[config.mk]
export PLATFORM = asap7
export DESIGN_NAME = if_prefetch_stage
export DESIGN_NICKNAME = d
export VERILOG_FILES = /design/src/rtl/if_prefetch_stage.sv
export SDC_FILE = /design/constraint.sdc
export NUM_CORES = 1
export LEC_CHECK = 0
export ABC_AREA = 1
export BUFFER_PORTS_ARGS = -buffer_cell BUFx2_ASAP7_75t_R
export CORE_MARGIN = 1.5
export CORE_UTILIZATION = 54
export CORNER = BC
export DETAILED_ROUTE_END_ITERATION = 7
export GPL_TIMING_DRIVEN = 0
export PLACE_DENSITY = 0.78
export SYNTH_ARGS = -nofsm -noshare
export SYNTH_HDL_FRONTEND = slang
export SYNTH_SLANG_ARGS = --single-unit
[constraint.sdc]
# times in ps, capacitances in fF
create_clock -name clock -period 239 [get_ports clock]
set_input_delay 47.8 -clock clock [delete_from_list [all_inputs] [get_ports clock]]
set_output_delay 47.8 -clock clock [all_outputs]
set_load 5 [all_outputs]
[src/rtl/if_prefetch_stage.sv]
// if_prefetch_stage: instruction prefetch queue between the instruction RAM and the ID stage
module if_prefetch_stage #(
    parameter int          DEPTH    = 4,
    parameter logic [31:0] RESET_PC = 32'hbfc00000
) (
    input  logic        clock,
    input  logic        reset,
    input  logic        id_allow_in,
    input  logic        branch_taken,
    input  logic [31:0] branch_target,
    output logic        if_to_id_valid,
    output logic [31:0] if_to_id_program_count,
    output logic [31:0] if_to_id_instruction,
    output logic        instruction_ram_request,
    output logic [31:0] instruction_ram_address,
    input  logic        instruction_ram_address_ok,
    input  logic        instruction_ram_data_ok,
    input  logic [31:0] instruction_ram_read_data
);
    localparam int          AW   = (DEPTH > 1) ? $clog2(DEPTH) : 1;
    localparam logic [AW:0] FULL = (AW + 1)'(DEPTH);
    logic [31:0]      r_pc [DEPTH];
    logic [31:0]      r_ins[DEPTH];
    logic [DEPTH-1:0] r_filled;
    logic [DEPTH-1:0] r_killed;
    logic [AW-1:0]    r_head;
    logic [AW-1:0]    r_tail;
    logic [AW-1:0]    r_fill;
    logic [AW:0]      r_count;
    logic [AW:0]      r_unfilled;
    logic [31:0]      r_fetch_pc;
    logic [31:0]      r_target;
    logic             r_redirect_pending;
    logic             w_accept;
    logic             w_fill;
    logic             w_head_filled;
    logic             w_pop;
    logic             w_survivor;
    logic [AW:0]      w_total;
    logic [DEPTH-1:0] w_kill;
    assign instruction_ram_request = !reset && (r_count < FULL);
    assign instruction_ram_address = reset ? RESET_PC : r_fetch_pc;
    assign w_accept      = instruction_ram_request && instruction_ram_address_ok;
    assign w_fill        = instruction_ram_data_ok && (r_unfilled != '0);
    assign w_head_filled = (r_count != '0) && (r_filled[r_head] || (w_fill && r_fill == r_head));
    assign w_pop         = !reset && w_head_filled && (r_killed[r_head] || id_allow_in);
    assign if_to_id_valid         = !reset && w_head_filled && !r_killed[r_head];
    assign if_to_id_program_count = reset ? '0 : r_pc[r_head];
    assign if_to_id_instruction   = reset ? '0 : (r_filled[r_head] ? r_ins[r_head] : instruction_ram_read_data);
    assign w_total    = r_count + (AW + 1)'(w_accept);
    assign w_survivor = w_total > (AW + 1)'(w_pop);
    for (genvar k = 0; k < DEPTH; k++) begin : g_kill
        logic [AW-1:0] w_off;
        assign w_off     = AW'(k) - r_head;
        assign w_kill[k] = branch_taken && ({1'b0, w_off} < w_total) && ({1'b0, w_off} > (AW + 1)'(w_pop));
    end
    // entry payload: pc written on accept, instruction written on fill
    always_ff @(posedge clock) begin
        if (w_accept) r_pc[r_tail] <= r_fetch_pc;
        if (w_fill) r_ins[r_fill] <= instruction_ram_read_data;
    end
    // queue pointers, occupancy and per-entry filled/killed flags
    always_ff @(posedge clock) begin
        if (reset) begin
            r_head     <= '0;
            r_tail     <= '0;
            r_fill     <= '0;
            r_count    <= '0;
            r_unfilled <= '0;
            r_filled   <= '0;
            r_killed   <= '0;
        end else begin
            if (w_accept) r_tail <= r_tail + AW'(1);
            if (w_fill) r_fill <= r_fill + AW'(1);
            if (w_pop) r_head <= r_head + AW'(1);
            r_count    <= r_count + (AW + 1)'(w_accept) - (AW + 1)'(w_pop);
            r_unfilled <= r_unfilled + (AW + 1)'(w_accept) - (AW + 1)'(w_fill);
            for (int i = 0; i < DEPTH; i++) begin
                r_filled[i] <= (w_accept && r_tail == AW'(i)) ? 1'b0 : (w_fill && r_fill == AW'(i)) ? 1'b1 : r_filled[i];
                r_killed[i] <= (w_accept && r_tail == AW'(i)) ? w_kill[i] : (r_killed[i] | w_kill[i]);
            end
        end
    end
    // fetch address: sequential, redirected after the delay slot, or held while the delay slot is awaited
    always_ff @(posedge clock) begin
        if (reset) begin
            r_fetch_pc         <= RESET_PC;
            r_target           <= '0;
            r_redirect_pending <= 1'b0;
        end else if (branch_taken) begin
            if (w_survivor) begin
                r_fetch_pc         <= branch_target;
                r_redirect_pending <= 1'b0;
            end else begin
                r_target           <= branch_target;
                r_redirect_pending <= 1'b1;
            end
        end else if (w_accept) begin
            r_fetch_pc         <= r_redirect_pending ? r_target : r_fetch_pc + 32'd4;
            r_redirect_pending <= 1'b0;
        end
    end
endmodule
* Yosys cells after proc, flatten, opt, wreduce, memory -nomap -nowiden *
Memory sizes are Yosys's and may differ from the RTL's. A register that Yosys moved wholly into a read port is not among the register bits.
Index checks and enable logic that the tools add are counted.

word-level totals
  bits of input ports = 70
  latch bits = 0
  memories kept = 2
  register bits after elaboration = 85
  ROM bits = 0
  output and inout port bits = 98
  RAM bits = 256

memory list
  name   words  bits a word  read ports  clocked after memory_dff  wr ports  line  text
  r_ins  4      32           1           1                         1         23    logic [31:0] r_ins[DEPTH];
  r_pc   4      32           1           1                         1         22    logic [31:0] r_pc [DEPTH];

cells by class
  div/mod/pow operators = 0
  equality and inequality tests = 8
  muxes and demuxes = 27
  bitwise logic cells = 5
  $add $sub $neg = 12
  reductions and logical operators = 39
  multipliers = 0
  $lt $le $gt $ge = 11
  shift-type cells = 0

operator list
  kind                                                number
  two-way mux 32 bit                                  8
  adder 32 x 3 -> 32 bit, second input constant       1
  logical AND 1 bit                                   24
  two-way mux 1 bit                                   13
  < comparator 2 x 3 -> 1 bit                         4
  == test 2 bit, second input constant                4
  greater-than comparator 2 x 1 -> 1 bit              4
  two-way mux 2 bit                                   4
  OR reduction 2 bit                                  4
  adder 2 x 1 -> 2 bit, second input constant         3
  adder 3 x 1 -> 3 bit                                2
  nonzero test 3 bit                                  2
  subtractor 3 x 1 -> 3 bit                           2
  binary-select mux 1 bit (select 2 bit)              2
  == test 2 x 1 -> 1 bit, second input constant       2
  logical NOT 2 bit                                   2
  OR 1 bit                                            4
  AND reduction 2 bit                                 2
  subtractor 1 x 2 -> 2 bit, first input constant     2
  subtractor 2 bit, first input constant              2
  greater-than comparator 3 x 1 -> 1 bit              1
  < comparator 2 x 3 -> 1 bit, second input constant  1
  < comparator 3 bit, second input constant           1
  == test 2 bit                                       1
  5 further kinds                                     7

* Logic depth before layout (Yosys ltp) *
Gate-level depths: netlist (run 1).

  depth after elaboration = 11
  gate-level depth with buffers = 12
  gate-level depth less buffers = 11

* Worst setup path after synthesis (run 1) *
No wires, ideal clock.

  kind = input to register
  from = input reset
  to = register r_fetch_pc[29]
  setup time = 14.9 ps
  arrival time = 243.5 ps
  stages on the path = 11
  setup slack = -19.4 ps
  buffers on the path = 2
  cell sequence = BUFx6f -> NOR2x2 -> NAND2x2 -> NOR2x2 -> OR3x1 -> NOR2x1 -> AOI21x1 -> NAND2x2 -> BUFx3 -> NAND2x1 -> OAI21x1

between the ends
  word-level cells in the longest chain between the ends = 7
  elaborated cells between the ends (all ways) = 10
  those cells by class = 1 x add/sub; 1 x order compare; 1 x eq/ne; 7 x reduce/logical

RTL lines
  element                                   line  text
  start: declaration                        7     input logic reset,
  logical NOT 1 bit *                       41    assign instruction_ram_request = !reset && (r_count < FULL);
  logical AND 1 bit *                       41
  net instruction_ram_request               14    output logic instruction_ram_request,
  logical AND 1 bit *                       43    assign w_accept = instruction_ram_request && instruction_ram_address_ok;
  adder 3 x 1 -> 3 bit                      50    assign w_total = r_count + (AW + 1)'(w_accept);
  greater-than comparator 3 x 1 -> 1 bit    51    assign w_survivor = w_total > (AW + 1)'(w_pop);
  inequality test 2 x 1 -> 1 bit (no line)  --
  AND reduction 2 bit (no line) *           --
  end signal: assignment                    92    r_fetch_pc <= branch_target;
  end signal: assignment                    99    r_fetch_pc <= r_redirect_pending ? r_target : r_fetch_pc + 32'd4;
  end: declaration                          31    logic [31:0] r_fetch_pc;

Mark *: on every way through the listed nets, which the timed path passes. The rest lies on a longest branch.
A chain may end at the register's enable or synchronous reset.

* Worst setup path in the final report (run 1) *
  from = register r_head[0]
  to = output if_to_id_instruction[0]

between the ends
  word-level cells in the longest chain between the ends = 4

RTL lines
  element                                  line  text
  start: declaration                       26    logic [AW-1:0] r_head;
  start signal: assignment                 75    if (w_pop) r_head <= r_head + AW'(1);
  binary-select mux 1 bit (select 2 bit)   49    assign if_to_id_instruction = reset ? '0 : (r_filled[r_head] ? r_ins[r_head] : instruction_ram_read_data);
  two-way mux 1 bit (not written as such)  49
  two-way mux 32 bit (2 in a row)          49
  end: declaration                         13    output logic [31:0] if_to_id_instruction,

Every way passes these cells. The select of a mux whose other input is x is not followed.

==> reports/summary.txt, run 1 <==
min cycle time layout = 305 ps
Core Box Area = 450 µm²
total grt overflow = 0
DRC errors left = 0
Overall Global Routing Usage = 12.1%
Worst slew margin = 79.0%
Initial Util = 55.1%
Final Skew = 7.50 ps
Routability Congestion = 0.578
number of H-tree levels = 1
WL/cell = 2.59 µm
CTS tree = done
Post-Syn Area = 248 µm²
Worst-Margin Slew = 67.3 ps
clock transition at the registers of the reported paths = 16 ps
Static Leakage = 187 nW
post-synthesis sequential area ratio = 40.3%
count of cell types in the netlist = 33
ANT cells = 0
Worst setup SP type = flop
Num CTS Buffers = 18
run status = finished, violations left
detail-routed via count per cell = 7.88
Sink Count = 343
chip height = 24.4 µm
Arr. time, crit path = 257 ps
Area Overhead vs Synth = 17.9%
Post-synth ARST share = 0%
CP Data Required Time = 191 ps
# nets final = 2331
kind of critical path = reg -> out
CTS Buffer Depth = 3
vias = 19100
Final ANT Viol Nets = 0
drt first pass iters = 4
max-cap viol count = 0
final setup fails = 131
ys flop type = DFFHQNx1
IO Pins = 168
share of layout cells above drive strength 1 = 29.0%
Util after Layout = 65.0%
die width = 24.4 µm
vias in the first global route = 17200
Worst Hold Class = in -> reg
root buf cell = BUFx8
maximum vdd drop = 11.8 mV
DRT iter0 DRCs = 373
final setup margin = -65.9 ps
later-pin clock latency in the skew report = 69 ps
Mean Syn Cell Area = 0.127 µm²
f_max = 3280 MHz
critical path capture point type = output pin
Hold Slack = 6.16 ps
Power Dens Cells = 29300 mW/mm²
Final period util = 128%
Cells after Synth = 1962
first-pass GRT wire length = 9.32 mm
Synth Net Count = 2033
WL final = 6.29 mm
largest net degree at the start of global routing = 29
die area = 597 µm²
RSZ-0062 raised after global routing = true
Hold Vio Cnt, Final = 0
number of port buffers = 165
violated checks = negative setup slack
Max Slew Vio Count = 0
crit path max fanout = 4
FF+latch count, synth = 343
Detail Placement HPWL = 4.45 mm
Yosys Warn Count = 1
number of cell rows = 78
[registers in the layout, summed over array words and instances, names as in the netlist, 3 cells and up, named ones only]
signal,cells
r_count,3
r_fetch_pc,32
r_pc,128
r_killed,4
r_unfilled,3
r_target,32
r_ins,128
r_filled,4
[final timing paths]
kind	startpoint	end	slack [ps]	cells past startpoint
max reg2reg	r_head[0]	r_target[20]	-29	15
min	branch_target[11]	r_target[11]	6	3
max	r_head[0]	if_to_id_instruction[0]	-66	8
min reg2reg	r_target[21]	r_target[21]	37	1
[synthesized netlist by cell type, types with 2 or more instances]
library cell  number  area share (%)
BUFx3              5            0.18
BUFx2            146             4.3
AOI22x1            7            0.41
XOR2x2            13            0.84
OAI21x1           79             3.7
NAND2x1          173             6.1
INVx1             99             1.7
OAI22x1            7            0.41
AO21x1           401              14
OR2x2              4            0.14
AO22x1             3            0.16
AND2x2            27            0.95
NAND2x2            2            0.12
AO32x1            17            0.80
AOI21x1          136             6.4
OA211x2           18            0.85
NAND3x1            5            0.32
XNOR2x2            3            0.19
NOR2x2             3            0.18
NOR2x1           318              11
AO221x1           15            0.88
OA21x2            95             3.9
OR3x1              3            0.11
DFFHQNx1         343              40
AND3x1            32             1.1
[area by class of cell]
type | instances | area, µm²
fill | 2309 | 158
multi-input combinational | 1367 | 134
sequential | 343 | 100
timing repair buffer | 278 | 25.6
buffer | 152 | 16.0
clock buffer | 25 | 7.12
tap | 156 | 4.55
inverter | 99 | 4.52
clock inverter | 7 | 0.642
timing repair inverter | 1 | 0.0729
[stage by stage]
| stage | setup slack [ps] | instances | power, W | instance area [µm²] | TNS (ps) |
|---|---|---|---|---|---|
| 3_5_place_dp | -33.8 | 2283 | 0.00673 | 265 | -2777 |
| 5_1_grt | -73.0 | 2428 | 0.00877 | 293 | -5527 |
| 3_3_place_gp | -32.0 | 2283 | 0.00670 | 265 | -2571 |
| 2_1_floorplan | -8.61 | 1962 | 0.00632 | 249 | -31.6 |
| 4_1_cts | -66.0 | 2404 | 0.00844 | 285 | -3556 |
| 6_report | -65.9 | 2428 | 0.00856 | 293 | -4594 |
[per-layer routing]
metal  GRT usage, %  vias up  part of all wire [%]  routed length (µm)
M1                -     7162                     -                   -
M2             30.5    10400                    37                2350
M3             23.6     1443                    46                2900
M4             2.89      163                    14                 867
M5             1.93        0                   2.7                 167
M6                0        0                     0                   0
M7                0        -                     0                   0
[cell families after synthesis]
logic type | Yosys count | synth area share (%)
AO/OA/AOI/OAI | 780 | 31.8
XOR/XNOR | 16 | 1.03
adder cells (fa/ha/maj) | 1 | 0.0822
buffers and inverters | 252 | 6.31
flip-flops | 343 | 40.3
AND/OR/NAND/NOR | 570 | 20.5
[power by group]
group / leakage (nW) / total [W] / switching, W / internal, W
sequential: 52.2 / 0.00393 / 0.000556 / 0.00338
combinational: 128 / 0.00298 / 0.00141 / 0.00157
clock: 7.57 / 0.00165 / 0.000789 / 0.000859
[worst max-delay path, cell delays in order, from the launching register on]
cell and delay, ps:
DFFHQNx1 46, BUFx6f 19, NOR2x1 9, OAI21x1 12
AND2x4 21, BUFx3 17, AO221x1 21, OA211x2 29
BUFx6f 16
[layout by cell type (no fill, tap or decap), drive strengths merged, types with 7 or more instances in the layout]
cell type	count
OA21	95
AND2	27
DFFHQN	343
INV	107
NOR2	321
AO21	401
AOI22	7
AOI21	136
OAI22	7
AO32	17
AO221	15
BUF	455
AND3	32
OAI21	79
OA211	18
XOR2	13
NAND2	175
[timing repair]
| action | 4_1_cts | 5_1_grt |
|---|---|---|
| setup endpoints to repair | 159 | 201 |
| gates cloned | 8 | 12 |
| pin swaps | 15 | 35 |
| setup buffers | 17 | 12 |
| hold buffers | 64 | 1 |
| endpoints found under the hold margin | 148 | 4 |
| gates resized for setup | 202 | 115 |
(Power assumes the default switching activity.)
==> inputs of run 2 (changes only) <==
--- a/config.mk
+++ b/config.mk
@@ -8,11 +8,10 @@
 export ABC_AREA = 1
 export BUFFER_PORTS_ARGS = -buffer_cell BUFx2_ASAP7_75t_R
 export CORE_MARGIN = 1.5
-export CORE_UTILIZATION = 54
+export CORE_UTILIZATION = 35
 export CORNER = BC
 export DETAILED_ROUTE_END_ITERATION = 7
 export GPL_TIMING_DRIVEN = 0
-export PLACE_DENSITY = 0.78
 export SYNTH_ARGS = -nofsm -noshare
 export SYNTH_HDL_FRONTEND = slang
 export SYNTH_SLANG_ARGS = --single-unit
==> reports/summary.txt, run 2 (synthesized netlist as in run 1, its figures left out) <==
root buf cell = BUFx8
ANT cells = 0
Detail Placement HPWL = 4.91 mm
min cycle time layout = 309 ps
Worst slew margin = 77.5%
CP dominant cell by count = BUFx6f
later-pin clock latency in the skew report = 69 ps
IO Pins = 168
crit-path max cell delay = 47 ps
Worst-Margin Slew = 72.0 ps
Max Slew Vio Count = 0
kind of critical path = reg -> out
Routability Congestion = 0.569
share of layout cells above drive strength 1 = 29.6%
max-cap viol count = 0
Worst setup SP type = flop
Util after Layout = 42.5%
Final Skew = 7.86 ps
Num CTS Buffers = 19
critical path capture point type = output pin
vias = 19000
Overall Global Routing Usage = 8.94%
Sink Count = 343
crit path max fanout = 10
CTS tree = done
CTS Buffer Depth = 3
Reg area = 100 µm²
most common cell after layout, fill and taps aside = AO21x1
DRT iter0 DRCs = 287
most frequent cells in the layout = 400 x AO21x1, 343 x DFFHQNx1, 312 x NOR2x1, 244 x BUFx2, 160 x NAND2x1
Worst Hold Class = in -> reg
DRC errors left = 0
Power Dens Cells = 29000 mW/mm²
RSZ-0062 raised after global routing = true
largest net degree at the start of global routing = 26
# nets final = 2354
total grt overflow = 0
CP Data Required Time = 191 ps
maximum vdd drop = 10.2 mV
Design Area, Final = 299 µm²
clock transition at the registers of the reported paths = 14 ps
Placed Area = 268 µm²
multi-input logic area = 134 µm²
Final ANT Viol Nets = 0
run status = finished, violations left
Area Overhead vs Synth = 20.4%
first-pass GRT wire length = 9.80 mm
number of port buffers = 165
Fillers = 3489
Core Box Area = 703 µm²
die width = 29.6 µm
Worst path top cell family by delay = compound AO/OA/AOI/OAI gates
detail-routed via count per cell = 7.47
Arr. time, crit path = 262 ps
f_max = 3230 MHz
WL final = 6.85 mm
violated checks = negative setup slack
Initial Util = 35.3%
number of cell rows = 98
WL/cell = 2.70 µm
Final period util = 129%
biggest regs = r_ins x128, r_pc x128
vias in the first global route = 16800
number of H-tree levels = 1
Static Leakage = 191 nW
Worst path slowest cell = DFFHQNx1
chip height = 29.6 µm
crit path cell chain = BUFx6f, NOR2x2, OAI21x1, AND2x4, BUFx6f, AO221x1, OA211x2, BUFx6f
final setup fails = 134
drt first pass iters = 4
WP buf/inv = 3
die area = 878 µm²
Hold Vio Cnt, Final = 0
final setup margin = -70.3 ps
Sum Neg Setup Slack = -5206 ps
## run 2: cell types whose count changed in the layout (fill, tap and decap cells not counted), sizes merged
| cell | previous run | this run |
|---|---|---|
| CKINVDC | 0 | 2 |
| INV | 107 | 103 |
| BUF | 455 | 480 |
## run 2: final cells by class
type / count / area share (%)
Multi-Input combinational cell: 1367 / 44.8
Sequential cell: 343 / 33.5
Timing Repair Buffer: 305 / 9.90
Buffer: 147 / 5.11
Clock buffer: 28 / 2.49
Tap cell: 246 / 2.40
Inverter: 99 / 1.51
Clock inverter: 5 / 0.317
Timing Repair inverter: 1 / 0.0195
## run 2: final timing paths
path / startpoint / to / slack (ps) / depth (start not counted)
setup / recovery: r_head[0] / if_to_id_instruction[25] / -70 / 8
hold / removal: reset / r_fetch_pc[20] / 4 / 4
setup reg to reg: r_head[0] / r_fetch_pc[27] / -33 / 14
hold reg to reg: r_target[5] / r_target[5] / 36 / 1
## run 2: timing repair
| item | CTS | global route |
|---|---|---|
| setup buffers | 25 | 32 |
| gates resized for setup | 272 | 104 |
| gates cloned | 9 | 13 |
| pin swaps | 18 | 25 |
| endpoints found under the hold margin | 159 | 0 |
| endpoints found under the setup margin | 178 | 265 |
| hold buffers | 64 | 0 |
## run 2: power breakdown
part | switching [W] | total [W] | internal (W)
combinational | 0.00144 | 0.00306 | 0.00162
sequential | 0.000554 | 0.00393 | 0.00338
clock | 0.000796 | 0.00169 | 0.000889
## run 2: per-layer routing
metal	vias to the layer above	wire length [µm]	share of wire [%]	GRT usage, %
M1	7208	-	-	-
M7	-	0	0	0
M4	149	628	9.2	2.06
M5	0	175	2.6	1.44
M3	1120	3210	47	17.8
M2	10500	2830	41	22.2
M6	0	0	0	0
## run 2: tightest hold or removal path, delay by kind of cell
kind / cells / cell delay [ps]
AO/OA/AOI/OAI: 2 / 13
buffers and inverters: 1 / 10
AND/OR/NAND/NOR: 1 / 10
## run 2: stage by stage
step	power, W	hold slack (ps)	cells	setup WS [ps]
6_report	0.00868	4.36	2541	-70.3
5_1_grt	0.00890	1.38	2541	-80.3
4_1_cts	0.00858	0.210	2504	-71.2
3_5_place_dp	0.00675	35.8	2373	-33.5
3_3_place_gp	0.00673	35.6	2373	-33.8
2_1_floorplan	0.00632	34.3	1962	-8.61
==> inputs of run 3 (changes only) <==
--- a/config.mk
+++ b/config.mk
@@ -12,6 +12,7 @@
 export CORNER = BC
 export DETAILED_ROUTE_END_ITERATION = 7
 export GPL_TIMING_DRIVEN = 0
+export SETUP_SLACK_MARGIN = 2.0
 export SYNTH_ARGS = -nofsm -noshare
 export SYNTH_HDL_FRONTEND = slang
 export SYNTH_SLANG_ARGS = --single-unit
==> reports/summary.txt, run 3 (synthesized netlist as in run 1, its figures left out) <==
root buf cell = BUFx8
CTS tree = done
vias in the first global route = 17200
later-pin clock latency in the skew report = 73 ps
die area = 878 µm²
number of H-tree levels = 1
Routability Congestion = 0.571
Placed Area = 269 µm²
Sink Count = 343
Initial Util = 35.3%
total stage count of the critical path = 8
crit-path max cell delay = 46 ps
Hold Vio Cnt, Final = 0
worst reg-to-reg path cell count = 13
reg2reg setup slack = -29 ps
Static Leakage = 194 nW
total grt overflow = 0
max-cap viol count = 0
chip height = 29.6 µm
final setup margin = -69.8 ps
first-pass GRT wire length = 9.96 mm
most common cell after layout, fill and taps aside = AO21x1
Final ANT Viol Nets = 0
r2r endpoint = r_target[17]
Arr. time, crit path = 261 ps
CP dominant cell by count = BUFx6f
Worst-Margin Slew = 69.2 ps
most frequent cells in the layout = 401 x AO21x1, 342 x DFFHQNx1, 306 x NOR2x1, 257 x BUFx2, 156 x NAND2x1
Overall Global Routing Usage = 9.05%
IO Pins = 168
Worst slew margin = 78.4%
largest net degree at the start of global routing = 25
final setup fails = 130
share of layout cells above drive strength 1 = 30.4%
FF-to-FF Start = r_head[0]
DRT iter0 DRCs = 263
Max Slew Vio Count = 0
die width = 29.6 µm
Area Overhead vs Synth = 20.8%
Worst path slowest cell = DFFHQNx1
# nets final = 2362
Worst path top cell family by delay = compound AO/OA/AOI/OAI gates
WL final = 6.79 mm
clock transition at the registers of the reported paths = 19 ps
crit path cell chain = BUFx6f, NOR2x2, OAI21x1, AND2x4, BUFx6f, AO221x1, OA211x2, BUFx6f
Crit. Startpoint = r_head[0]
worst slack at placement = -33.8 ps
Util after Layout = 42.7%
detail-routed via count per cell = 7.47
ANT cells = 0
Detail Placement HPWL = 4.91 mm
f_max = 3240 MHz
Sum Neg Setup Slack = -5288 ps
violated checks = negative setup slack
min cycle time layout = 309 ps
Worst setup SP type = flop
maximum vdd drop = 8.94 mV
Worst Hold Class = in -> reg
biggest regs = r_ins x128, r_pc x128
vias = 19000
Design Area, Final = 300 µm²
number of cell rows = 98
fin cells = 2549
DRC errors left = 0
number of port buffers = 165
kind of critical path = reg -> out
CP Data Required Time = 191 ps
Num CTS Buffers = 19
RSZ-0062 raised after global routing = true
drt first pass iters = 4
CP Capture Point = if_to_id_instruction[22]
Final period util = 129%
CTS Buffer Depth = 3
critical path capture point type = output pin
crit path max fanout = 10
WP buf/inv = 3
run status = finished, violations left
Core Box Area = 703 µm²
WL/cell = 2.66 µm
dpl cells = 2373
Final Skew = 9.94 ps
Power Dens Cells = 28600 mW/mm²
## run 3: cell types whose count changed in the layout (fill, tap and decap cells not counted), moves of 3 or more
cell | previous run | this run
BUFx6f | 75 | 66
BUFx2 | 244 | 257
BUFx12f | 24 | 28
INVx3 | 3 | 0
BUFx4f | 12 | 17
NAND2x1 | 160 | 156
NOR2x1 | 312 | 306
NAND2x2 | 15 | 19
NOR2x2 | 9 | 15
## run 3: area by class of cell
class / instances / area (µm²)
clock buffer: 30 / 7.00
clock inverter: 3 / 0.627
fill: 3475 / 403
inverter: 99 / 4.51
buffer: 152 / 17.3
multi-input combinational: 1367 / 135
sequential: 343 / 100
timing repair inverter: 1 / 0.117
timing repair buffer: 308 / 28.4
tap: 246 / 7.17
## run 3: worst min-delay path by stage
stage | start | to | slack, ps | cells after the start
after global placement | r_target[8] | r_target[8] | 36 | 1
after CTS | branch_target[9] | r_target[9] | 0.07 | 3
after global routing | branch_target[1] | r_target[1] | 0.1 | 3
final | branch_target[23] | r_fetch_pc[23] | 2 | 4
after floorplan | r_target[5] | r_target[5] | 34 | 1
after detailed placement | r_target[8] | r_target[8] | 36 | 1
## run 3: worst reg2reg max path, stage delays in order, from the launching register on
cell and delay [ps]:
DFFHQNx1 46, BUFx6f 20, BUFx3 14, BUFx6f 13, BUFx6f 14, NAND2x1 14
OAI21x1 13, NOR3x1 20, OAI21x1 17, NAND2x2 19, BUFx6f 23, BUFx6f 17
BUFx12f 13, OA21x2 17
## run 3: timing repair
action,CTS,global route
hold endpoints to repair,161,4
endpoints found under the setup margin,185,310
gates cloned,20,4
hold buffers,67,3
pin swaps,54,23
gates resized for setup,286,78
setup buffers,31,20
## run 3: stage by stage
| stage | total power, W | hold slack, ps |
|---|---|---|
| 2_1_floorplan | 0.00632 | 34.3 |
| 3_3_place_gp | 0.00673 | 36.0 |
| 3_5_place_dp | 0.00676 | 36.3 |
| 4_1_cts | 0.00855 | 0.0709 |
| 5_1_grt | 0.00882 | 0.104 |
| 6_report | 0.00858 | 1.50 |
## run 3: layer usage
| layer | part of all wire (%) | routed length, µm | GRT usage [%] |
|---|---|---|---|
| M3 | 47 | 3210 | 18.1 |
| M4 | 8.7 | 591 | 1.89 |
| M5 | 2.8 | 190 | 1.64 |
| M7 | 0 | 0 | 0 |
| M6 | 0 | 0 | 0 |
| M2 | 41 | 2800 | 22.3 |
## run 3: power breakdown
group          switching, W  total [W]  internal (W)
logic               0.00143    0.00303       0.00160
registers          0.000557    0.00394       0.00338
clock network      0.000795    0.00161      0.000815
total               0.00278    0.00858       0.00579
